<file path="config.mk">
export PLATFORM = asap7
export DESIGN_NAME = demux_pulse_seq
export DESIGN_NICKNAME = d
export VERILOG_FILES = /design/src/rtl/demux_seq_pkg.sv /design/src/rtl/demux_pulse_seq_pulse_timer.sv /design/src/rtl/demux_pulse_seq.sv
export SDC_FILE = /design/constraint.sdc
export NUM_CORES = 1
export LEC_CHECK = 0
export BUFFER_PORTS_ARGS = -buffer_cell BUFx2_ASAP7_75t_R
export CORE_AREA = 1 1 5.3 5.5
export CORNER = BC
export CTS_BUF_LIST = BUFx4_ASAP7_75t_R
export CTS_CLUSTER_DIAMETER = 30
export DETAILED_ROUTE_END_ITERATION = 6
export DIE_AREA = 0 0 6.3 6.5
export PLACE_DENSITY = 0.86
export SYNTH_ARGS = -nofsm -noshare
export SYNTH_HDL_FRONTEND = slang
export SYNTH_SLANG_ARGS = --single-unit
</file>
<file path="constraint.sdc">
# times in ps, capacitances in fF
create_clock -name clk -period 230 [get_ports clk]
set_input_delay 46 -clock clk [delete_from_list [all_inputs] [get_ports clk]]
set_output_delay 46 -clock clk [all_outputs]
set_load 2 [all_outputs]
</file>
<file path="src/rtl/demux_seq_pkg.sv">
// Shared types and helpers for the demux pulse sequencer.
// State encoding for the sequencer FSM plus the effective-length rule.
package demux_seq_pkg;

   localparam int STATE_W = 2;

   typedef enum logic [STATE_W-1:0] {
      IDLE  = 2'd0,
      SETUP = 2'd1,
      PULSE = 2'd2,
      GUARD = 2'd3
   } state_t;

   // A programmed length of 0 still produces a single-cycle pulse.
   function automatic int unsigned eff_len(input int unsigned len);
      return (len == 0) ? 32'd1 : len;
   endfunction

endpackage

</file>
<file path="src/rtl/demux_pulse_seq_pulse_timer.sv">
// pulse_timer: loadable down-counter that measures the PULSE phase.
// Load wins over decrement; the counter parks at zero and flags it.
module pulse_timer #(
   parameter int LEN_W = 4
) (
   input  logic             clk,
   input  logic             rst_n,
   input  logic             load_i,
   input  logic [LEN_W-1:0] load_val_i,
   input  logic             en_i,
   output logic             zero_o
);

   logic [LEN_W-1:0] cnt_q;
   logic [LEN_W-1:0] cnt_d;

   // Next count: reload on a new request, otherwise count down to zero.
   always_comb begin
      cnt_d = cnt_q;
      if (load_i) begin
         cnt_d = load_val_i;
      end else if (en_i && (cnt_q != '0)) begin
         cnt_d = cnt_q - LEN_W'(1);
      end
   end

   // Counter register.
   always_ff @(posedge clk) begin
      if (!rst_n) begin
         cnt_q <= '0;
      end else begin
         cnt_q <= cnt_d;
      end
   end

   assign zero_o = (cnt_q == '0);

endmodule

</file>
<file path="src/rtl/demux_pulse_seq.sv">
// demux_pulse_seq: drives sel/data of a 1-to-N demux so that sel is
// settled one cycle before data rises and held one guard cycle after it
// falls. Requests arrive on a valid/ready handshake.
// Optional build macro DEMUX_SCAN_AUTO_EN adds scan_en and a round-robin
// scan pointer that self-issues requests while no explicit one is pending.
module demux_pulse_seq
   import demux_seq_pkg::*;
#(
   parameter int N        = 8,
   parameter int SEL_W    = 3,
   parameter int LEN_W    = 4,
   parameter int SCAN_LEN = 1
) (
   input  logic             clk,
   input  logic             rst_n,
   input  logic             req_valid,
   output logic             req_ready,
   input  logic [SEL_W-1:0] req_ch,
   input  logic [LEN_W-1:0] req_len,
   output logic [SEL_W-1:0] sel,
   output logic             data,
   output logic             busy,
   output logic             done,
   output logic             err
`ifdef DEMUX_SCAN_AUTO_EN
   ,
   input  logic             scan_en
`endif
);

   // Channel limit widened by one bit so N itself is representable.
   localparam logic [SEL_W:0] N_L = (SEL_W+1)'(N);

   // Elaboration-time sanity checks on the configuration.
   if ((2 ** SEL_W) < N) begin : g_bad_sel_w
      $error("SEL_W too narrow for N channels");
   end
   if ((SCAN_LEN >> LEN_W) != 0) begin : g_bad_scan_len
      $error("SCAN_LEN does not fit in LEN_W bits");
   end

   state_t           state_q, state_d;
   logic [SEL_W-1:0] sel_q, sel_d;
   logic             data_q, data_d;
   logic             done_q, done_d;
   logic             err_q, err_d;

   logic             issue_valid;
   logic [SEL_W-1:0] issue_ch;
   logic [LEN_W-1:0] issue_len;
   logic             ch_ok;
   logic             accept;

   logic             timer_load;
   logic [LEN_W-1:0] timer_val;
   logic             timer_zero;

`ifdef DEMUX_SCAN_AUTO_EN
   localparam logic [LEN_W-1:0] SCAN_L = LEN_W'(eff_len(SCAN_LEN));

   logic [SEL_W-1:0] ptr_q, ptr_d;
   logic             scan_q, scan_d;
   logic             issue_scan;

   // Request source: an explicit request always beats the scan pointer.
   always_comb begin
      issue_valid = req_valid;
      issue_ch    = req_ch;
      issue_len   = LEN_W'(eff_len(32'(req_len)));
      issue_scan  = 1'b0;
      if (!req_valid && scan_en) begin
         issue_valid = 1'b1;
         issue_ch    = ptr_q;
         issue_len   = SCAN_L;
         issue_scan  = 1'b1;
      end
   end

   // Remember whether the transaction in flight came from the scanner and
   // advance the pointer on the edge that raises that transaction's done.
   always_comb begin
      scan_d = scan_q;
      ptr_d  = ptr_q;
      if (accept) begin
         scan_d = issue_scan;
      end
      if ((state_q == GUARD) && scan_q) begin
         ptr_d = (ptr_q == SEL_W'(N - 1)) ? '0 : ptr_q + SEL_W'(1);
      end
   end

   // Scan pointer and origin flag registers.
   always_ff @(posedge clk) begin
      if (!rst_n) begin
         ptr_q  <= '0;
         scan_q <= 1'b0;
      end else begin
         ptr_q  <= ptr_d;
         scan_q <= scan_d;
      end
   end
`else
   assign issue_valid = req_valid;
   assign issue_ch    = req_ch;
   assign issue_len   = LEN_W'(eff_len(32'(req_len)));
`endif

   assign ch_ok  = ({1'b0, issue_ch} < N_L);
   assign accept = (state_q == IDLE) && issue_valid && ch_ok;

   pulse_timer #(
      .LEN_W (LEN_W)
   ) u_timer (
      .clk        (clk),
      .rst_n      (rst_n),
      .load_i     (timer_load),
      .load_val_i (timer_val),
      .en_i       (state_q == PULSE),
      .zero_o     (timer_zero)
   );

   // Next-state and registered-output decode for the sequencer.
   always_comb begin
      state_d    = state_q;
      sel_d      = sel_q;
      data_d     = 1'b0;
      done_d     = 1'b0;
      err_d      = 1'b0;
      timer_load = 1'b0;
      timer_val  = issue_len - LEN_W'(1);
      case (state_q)
         IDLE: begin
            if (issue_valid) begin
               if (ch_ok) begin
                  sel_d      = issue_ch;
                  timer_load = 1'b1;
                  state_d    = SETUP;
               end else begin
                  err_d = 1'b1;
               end
            end
         end
         SETUP: begin
            state_d = PULSE;
            data_d  = 1'b1;
         end
         PULSE: begin
            if (timer_zero) begin
               state_d = GUARD;
            end else begin
               data_d = 1'b1;
            end
         end
         GUARD: begin
            state_d = IDLE;
            done_d  = 1'b1;
         end
         default: begin
            state_d = IDLE;
         end
      endcase
   end

   // State and output registers; reset drops data and cancels done.
   always_ff @(posedge clk) begin
      if (!rst_n) begin
         state_q <= IDLE;
         sel_q   <= '0;
         data_q  <= 1'b0;
         done_q  <= 1'b0;
         err_q   <= 1'b0;
      end else begin
         state_q <= state_d;
         sel_q   <= sel_d;
         data_q  <= data_d;
         done_q  <= done_d;
         err_q   <= err_d;
      end
   end

   assign sel       = sel_q;
   assign data      = data_q;
   assign done      = done_q;
   assign err       = err_q;
   assign busy      = (state_q != IDLE);
   assign req_ready = (state_q == IDLE);

endmodule
</file>
==> qor.yml, run 1 <==
slew_headroom: 0.850
worst_clock_skew_ps: 1.07
cp_max_fo: 6
rows: 16
start_kind: "register"
m3_length_um: 73
clockPowerShare: 0.261
core_um2: 18.4
fin_crit_ps: 176
clock_sinks: 11
end_kind: "output port"
grt_pass1_vias: 606
grt_max_degree: 12
clk_pin_slew_ps: 12
antenna_left: 0
pwr-share-comb: 0.361
worstSetupPathType: "register to output port"
worstMarginPinSlew_ps: 48.1
final_common_cell: "BUFx2"
synthArstFlopShare: 0
drt_pass1_iterations: 2
ctsHoldBuffers: 0
p_int_uw: 175
cts_setup_buffers: 0
fin_setup_tns_ps: 0
yosysWarnings: 1
pwr-share-seq: 0.378
routedLengthm2_um: 66
clk_path_buf_depth: 2
power_uw: 256
wl_per_cell_um: 1.34
ys.flop_type: "DFFHQNx1"
rsz0062_at_grt: "no"
outcome: "completed"
drcViolationCount: 0
setup_viol: 0
grt_pass1_wl_um: 277
timing.max_cap.violations: 0
regArea_um2: 3.21
die_w_um: 6.30
post-route-period-util: 0.765
dr_total_vias: 673
final-hold-violation-count: 0
cts.repair.resized: 0
arrival_ps: 130
ir_worst_vdd_v: 0.00587
wl_um: 167
power.switching_uw: 81.4
cts_tree: "done"
track_usage: 0.0533
ios: 18
gp_congestion: 0.494
drv_slew: 0
cp.required_ps: 184
p_per_area_nw_per_um2: 22800
start_util: 0.495
clkLatencyLatePin_ps: 36
syn-num-nets: 86
setup_slack_ps: 54.1
die_y_um: 6.50
dp_hpwl_um: 125
drtIter0Drc: 20
drt-vias-per-instance: 5.38
multi_input_area_um2: 4.64
finish.utilization: 0.609
p_leak_nw: 6.69
synth_area_per_cell_um2: 0.120
nFillCells: 104
grt_overflow_total: 0
max_freq_mhz: 5690
syn_area_um2: 9.13
cts_root_buffer: "BUFx4"
ys_types: 22
place_ws_ps: 32.8
cts_made_buffers: 3
swShare: 0.318
nets: 104
antenna_cells: 0
ys_ff_latch: 11
layout_common_cells: "16 x BUFx2, 15 x INVx1, 11 x DFFHQNx1, 6 x NAND2x1, 6 x AND3x1"
hold_slack_ps: 34.1
area_delta_synth_final_pct: 23.0
seq_area_frac_synth: 0.351
ctsHtreeMaxLevel: 1
die-area_um2: 41.0
netlist_instances: 76
route.m4.wl_um: 18
hold_path_class: "input port to register"
drive_gt1_frac: 0.398
port_buffers: 16
registers in the layout (all words and copies together) (netlist names):
name and cells:
u_timer.cnt_q 4, sel 3, data 1, state_q 2, done 1
cell usage after synthesis (3+ instances only):
| cell type | count | share of area |
|---|---|---|
| AND2x2 | 3 | 0.029 |
| NAND2x1 | 6 | 0.058 |
| AOI21x1 | 3 | 0.038 |
| BUFx6f | 3 | 0.048 |
| INVx1 | 15 | 0.072 |
| DFFHQNx1 | 11 | 0.35 |
| AO21x1 | 4 | 0.038 |
| OR2x2 | 3 | 0.029 |
| AND3x1 | 6 | 0.058 |
| OA211x2 | 4 | 0.051 |
logic make-up (layout without fill, tap and decap cells):
group / Yosys count / count (layout) / share of synthesized area
AND/OR/NAND/NOR: 27 / 27 / 0.297
buffers and inverters: 20 / 37 / 0.136
AO/OA/AOI/OAI: 15 / 15 / 0.176
flip-flops: 11 / 11 / 0.351
XOR/XNOR: 2 / 2 / 0.0351
other: 1 / 1 / 0.00479
worst paths after layout:
path	startpoint	endpoint	slack, ps	depth (start not counted)
worst max-delay path	state_q[0]$_SDFFE_PN0P_	req_ready	54	4
worst min-delay path	rst_n	u_timer.cnt_q[3]$_SDFFE_PN0P_	34	2
worst max register to register	state_q[1]$_SDFFE_PN0P_	u_timer.cnt_q[2]$_SDFFE_PN0P_	57	6
worst min register to register	u_timer.cnt_q[2]$_SDFFE_PN0P_	u_timer.cnt_q[2]$_SDFFE_PN0P_	50	2
through the flow:
step | cells | instance area (um2)
after floorplan | 76 | 9.13
after global placement | 121 | 10.8
after CTS | 125 | 11.2
after detailed placement | 121 | 10.8
final | 125 | 11.2
after global routing | 125 | 11.2
worst max-delay path, cell delays in order (launching register included):
cell and delay, ps:
DFFHQNx1 38, BUFx3 21, NAND2x1 13, INVx1 6
BUFx2 15
area by class of cell:
class                      count  share of cell area
timing repair buffer          18               0.119
tap                           32              0.0831
tie                            1             0.00390
multi-input combinational     44               0.413
sequential                    11               0.286
inverter                      15              0.0584
clock buffer                   4              0.0364
layer usage:
layer  global-route usage  vias up  part of all wire
M7                      0        -                 0
M6                      0        0                 0
M4                 0.0190       12              0.11
M1                      -      276                 -
M3                 0.0893       56              0.44
M2                  0.123      329              0.40
M5                 0.0328        0             0.048
power by group through the flow:
stage / Sequential, mW / Combinational (mW) / Clock, mW
6_report: 0.0969 / 0.0924 / 0.0669
3_5_place_dp: 0.0990 / 0.0914 / 0
5_1_grt: 0.0977 / 0.0959 / 0.0695
3_3_place_gp: 0.0987 / 0.0905 / 0
2_1_floorplan: 0.0982 / 0.0800 / 0
4_1_cts: 0.0968 / 0.0923 / 0.0667
Note: power is estimated with default switching activity, not from simulation.
==> run 2, diff against run 1 <==
--- a/config.mk
+++ b/config.mk
@@ -5,14 +5,15 @@
 export SDC_FILE = /design/constraint.sdc
 export NUM_CORES = 1
 export LEC_CHECK = 0
+export ABC_AREA = 1
 export BUFFER_PORTS_ARGS = -buffer_cell BUFx2_ASAP7_75t_R
-export CORE_AREA = 1 1 5.3 5.5
+export CORE_AREA = 1 1 5.4 5.6
 export CORNER = BC
 export CTS_BUF_LIST = BUFx4_ASAP7_75t_R
 export CTS_CLUSTER_DIAMETER = 30
 export DETAILED_ROUTE_END_ITERATION = 6
-export DIE_AREA = 0 0 6.3 6.5
-export PLACE_DENSITY = 0.86
+export DIE_AREA = 0 0 6.4 6.6
+export PLACE_DENSITY = 0.87
 export SYNTH_ARGS = -nofsm -noshare
 export SYNTH_HDL_FRONTEND = slang
 export SYNTH_SLANG_ARGS = --single-unit
==> constraint.sdc (replaced) <==
# times in ps, capacitances in fF
create_clock -name clk -period 180 [get_ports clk]
set_input_delay 36 -clock clk [delete_from_list [all_inputs] [get_ports clk]]
set_output_delay 36 -clock clk [all_outputs]
set_load 2 [all_outputs]
==> qor.yml, run 2 <==
area_delta_synth_final_pct: 24.2
p_per_area_nw_per_um2: 27400
post-route-period-util: 0.970
ys_types: 21
layout_common_cells: "16 x OAI21x1, 16 x BUFx2, 15 x INVx1, 11 x DFFHQNx1, 7 x OA21x2"
gp_congestion: 0.484
outcome: "completed"
cts_tree: "done"
hold_path_class: "input port to register"
worstSetupPathType: "register to output port"
setup_viol: 0
port_buffers: 16
wl_per_cell_um: 1.25
start_util: 0.516
grt_pass1_wl_um: 283
cts_made_buffers: 3
multi_input_area_um2: 5.64
pwr-share-seq: 0.371
max_freq_mhz: 5730
ys_ff_latch: 11
r2r_start: "state_q[1]$_SDFFE_PN0P_"
start_kind: "register"
reg2reg_depth: 5
grt_pass1_vias: 693
p_int_uw: 214
clock_sinks: 11
synth_area_per_cell_um2: 0.122
cp.required_ps: 144
worstMarginPinSlew_ps: 55.4
fin_crit_ps: 175
timing.max_cap.violations: 0
grt_max_degree: 10
swShare: 0.355
wl_um: 162
ctsHoldBuffers: 0
yosysTopAreaCellShare: 0.329
core_um2: 18.9
cts_root_buffer: "BUFx4"
ctsHtreeMaxLevel: 1
largest-register: "u_timer.cnt_q"
syn-num-nets: 90
clkLatencyLatePin_ps: 36
netlist_instances: 80
pwr-share-comb: 0.377
syn_area_um2: 9.75
ir_worst_vdd_v: 0.00734
nFillCells: 109
antenna_cells: 0
final-hold-violation-count: 0
nets: 109
dp_hpwl_um: 138
largest_reg_flops: 4
drive_gt1_frac: 0.357
rsz0062_at_grt: "no"
drv_slew: 0
rows: 16
ios: 18
drcViolationCount: 0
p_leak_nw: 6.70
hold_slack_ps: 14.9
cp-endpoint: "busy"
slowest_stage: "DFFHQNx1"
end_kind: "output port"
synthArstFlopShare: 0
synth.most_common_cell: "OAI21x1"
grt_overflow_total: 0
r2r_end: "u_timer.cnt_q[1]$_SDFFE_PN0P_"
clk_pin_slew_ps: 12
rrSetupSlack_ps: 19
crit_start: "state_q[1]$_SDFFE_PN0P_"
cts.repair.resized: 0
die-area_um2: 42.2
synth_area_leaders: "DFFHQNx1 33%, OAI21x1 19%, OA21x2 7.3%"
ys.flop_type: "DFFHQNx1"
clk_path_buf_depth: 2
drt_pass1_iterations: 1
cp_max_fo: 8
track_usage: 0.0536
cts_setup_buffers: 0
die_w_um: 6.40
seq_area_frac_synth: 0.329
clockPowerShare: 0.252
synth_area_leader_cell: "DFFHQNx1"
antenna_left: 0
regArea_um2: 3.21
synth_common_cells: "16 x OAI21x1, 15 x INVx1, 11 x DFFHQNx1"
slowest_delay_ps: 52
crit_chain: "NAND2x2 > BUFx2"
power.switching_uw: 118
slew_headroom: 0.827
drt-vias-per-instance: 5.38
die_y_um: 6.60
fin_setup_tns_ps: 0
arrival_ps: 139
drtIter0Drc: 0
worst_clock_skew_ps: 1.42
dr_total_vias: 700
yosysWarnings: 1
==> run 2: cell count changes after synthesis, moves of 3 or more <==
cell | before | now
OA211x2 | 4 | 0
NOR2x1 | 1 | 5
OA21x2 | 2 | 7
OR2x2 | 3 | 0
AOI21x1 | 3 | 6
NAND2x1 | 6 | 2
BUFx6f | 3 | 0
OAI21x1 | 2 | 16
AND3x1 | 6 | 1
==> run 2: routing by layer <==
metal,GRT usage,vias to the layer above,routed length (um)
M1,-,291,-
M2,0.111,356,60
M3,0.104,43,78
M4,0.0147,10,14
M5,0.0335,0,8
M6,0,0,0
M7,0,-,0
==> run 2: critical path: cells and delay by family, from the launching register on <==
family | cells | cell delay (ps)
AND/OR/NAND/NOR | 1 | 28
buffers and inverters | 1 | 22
flip-flops | 1 | 52
==> run 2: worst min-delay path by stage <==
stage	depth (start not counted)	slack [ps]	start	end
after global placement	1	52	state_q[1]$_SDFFE_PN0P_	data$_SDFF_PN0_
after floorplan	1	42	req_ch[0]	sel[0]$_SDFFE_PN0P_
after detailed placement	2	53	req_ch[2]	sel[2]$_SDFFE_PN0P_
after CTS	2	15	req_ch[2]	sel[2]$_SDFFE_PN0P_
final	2	15	req_ch[2]	sel[2]$_SDFFE_PN0P_
after global routing	2	15	req_ch[0]	sel[0]$_SDFFE_PN0P_
==> run 2: metrics by stage <==
stage                      util  setup WS [ps]  std cells  instance area (um2)  power [mW]
final                     0.641           5.45        130                 12.1       0.332
after global routing      0.641           1.68        130                 12.1       0.342
after CTS                 0.641           5.01        130                 12.1       0.333
after detailed placement  0.620           19.0        126                 11.7       0.252
after global placement    0.620           22.3        126                 11.7       0.249
after floorplan               -           25.5         80                 9.75       0.231
==> run 2: cell families (layout without fill, tap and decap cells) <==
kind of cell	Yosys count	count (layout)	share of synthesized area
AOI/OAI and AO/OA	32	32	0.372
DFF	11	11	0.329
buffers and inverters	18	36	0.0882
and+or+nand+nor	17	17	0.188
other	1	1	0.00448
xor gates and xnor gates	1	1	0.0179
==> run 2: cell type report <==
type	instances	area share
multi-input cells	50	0.466
flip-flops and latches	11	0.265
repair buffers	16	0.0963
well taps	32	0.0770
inverters	16	0.0590
clock buffers	4	0.0337
tie cells	1	0.00361
==> run 2: power by group through the flow <==
| stage | Combinational (mW) | Sequential, mW | Clock, mW |
|---|---|---|---|
| after floorplan | 0.106 | 0.125 | 0 |
| after global placement | 0.124 | 0.126 | 0 |
| after detailed placement | 0.126 | 0.126 | 0 |
| after CTS | 0.126 | 0.123 | 0.0840 |
| after global routing | 0.131 | 0.124 | 0.0867 |
| final | 0.125 | 0.123 | 0.0838 |
==> run 3, diff against run 2 <==
--- a/config.mk
+++ b/config.mk
@@ -7,13 +7,15 @@
 export LEC_CHECK = 0
 export ABC_AREA = 1
 export BUFFER_PORTS_ARGS = -buffer_cell BUFx2_ASAP7_75t_R
-export CORE_AREA = 1 1 5.4 5.6
+export CELL_PAD_IN_SITES_DETAIL_PLACEMENT = 1
+export CELL_PAD_IN_SITES_GLOBAL_PLACEMENT = 2
+export CORE_AREA = 1 1 6.5 6.7
 export CORNER = BC
 export CTS_BUF_LIST = BUFx4_ASAP7_75t_R
 export CTS_CLUSTER_DIAMETER = 30
 export DETAILED_ROUTE_END_ITERATION = 6
-export DIE_AREA = 0 0 6.4 6.6
-export PLACE_DENSITY = 0.87
+export DIE_AREA = 0 0 7.5 7.7
+export PLACE_DENSITY = 0.88
 export SYNTH_ARGS = -nofsm -noshare
 export SYNTH_HDL_FRONTEND = slang
 export SYNTH_SLANG_ARGS = --single-unit
==> qor.yml, run 3 (synthesis results as in run 2) <==
end_kind: "output port"
final_cell_count_no_fill: 138
final-hold-violation-count: 0
fin_setup_tns_ps: 0
ios: 18
ctsHtreeMaxLevel: 1
dp_hpwl_um: 157
port_buffers: 16
post-route-period-util: 0.975
hold_path_class: "input port to register"
drcViolationCount: 0
gp_congestion: 0.477
arrival_ps: 139
p_per_area_nw_per_um2: 27100
clkLatencyLatePin_ps: 36
power_uw: 335
nFillCells: 200
drtIter0Drc: 9
outcome: "completed"
rsz0062_at_grt: "no"
m3_length_um: 91
largest_reg_flops: 4
core_um2: 29.5
start_kind: "register"
dr_total_vias: 689
grt_max_degree: 10
die-area_um2: 57.8
ctsHoldBuffers: 0
p_leak_nw: 6.70
antenna_cells: 0
drt_pass1_iterations: 2
die_w_um: 7.50
wl_per_cell_um: 1.33
ir_worst_vdd_v: 0.00811
largest-register: "u_timer.cnt_q"
setup_viol: 0
area_delta_synth_final_pct: 26.6
cp_max_fo: 8
nets: 109
clock_sinks: 11
rows: 20
drt-vias-per-instance: 4.99
clk_pin_slew_ps: 12
cts_tree: "done"
track_usage: 0.0433
rrSetupSlack_ps: 18
cts.repair.resized: 0
grt_overflow_total: 0
die_y_um: 7.70
route.m4.wl_um: 13
slew_headroom: 0.822
cts_setup_buffers: 0
wl_um: 184
antenna_left: 0
cp.required_ps: 144
max_freq_mhz: 5700
start_util: 0.331
drv_slew: 0
cts_root_buffer: "BUFx4"
dp.cells: 134
worstSetupPathType: "register to output port"
timing.max_cap.violations: 0
layout_common_cells: "16 x OAI21x1, 16 x BUFx2, 15 x INVx1, 11 x DFFHQNx1, 7 x OA21x2"
routedLengthm2_um: 67
cts_made_buffers: 3
worst_clock_skew_ps: 1.01
drive_gt1_frac: 0.357
grt_pass1_wl_um: 320
fin_crit_ps: 175
worstMarginPinSlew_ps: 56.9
clk_path_buf_depth: 2
grt_pass1_vias: 769
hold_slack_ps: 14.4
run 3: cell counts in the layout (fill, tap and decap cells not counted):
No cell type changed its count.
run 3: per-layer routing:
metal	track usage	part of all wire	vias up
M7	0	0	-
M6	0	0	0
M5	0.0304	0.065	0
M4	0.0148	0.071	14
M3	0.0880	0.49	27
M2	0.0793	0.36	358
M1	-	-	290
run 3: cell type report:
cell class              count  area (um2)  area share
repair buffers             16        1.17      0.0945
clock buffers               4       0.408      0.0331
multi-input cells          50        5.64       0.457
well taps                  40        1.17      0.0945
inverters                  16       0.714      0.0579
flip-flops and latches     11        3.21       0.260
tie cells                   1      0.0437     0.00354
run 3: where the power goes:
group / leakage [nW] / total [mW] / internal (mW) / switching, mW
Combinational: 4.62 / 0.126 / 0.0510 / 0.0749
Clock: 0.304 / 0.0857 / 0.0528 / 0.0329
Sequential: 1.78 / 0.123 / 0.111 / 0.0127
run 3: metrics by stage:
| step | util | setup WS [ps] | area (um2) |
|---|---|---|---|
| 6_report | 0.419 | 4.58 | 12.3 |
| 5_1_grt | 0.419 | 0.0642 | 12.3 |
| 4_1_cts | 0.419 | 4.08 | 12.3 |
| 3_5_place_dp | 0.405 | 17.8 | 11.9 |
| 3_3_place_gp | 0.405 | 20.7 | 11.9 |
| 2_1_floorplan | - | 25.5 | 9.75 |
run 3: worst paths after layout:
| check | to | cells past startpoint | startpoint |
|---|---|---|---|
| setup / recovery | busy | 2 | state_q[1]$_SDFFE_PN0P_ |
| hold reg to reg | data$_SDFF_PN0_ | 1 | state_q[1]$_SDFFE_PN0P_ |
| setup reg to reg | u_timer.cnt_q[1]$_SDFFE_PN0P_ | 5 | state_q[0]$_SDFFE_PN0P_ |
| hold / removal | sel[0]$_SDFFE_PN0P_ | 2 | req_ch[0] |
run 3: critical path, cell delays in order, from the launching register on:
cell	delay (ps)
DFFHQNx1	51
NAND2x2	29
BUFx2	22
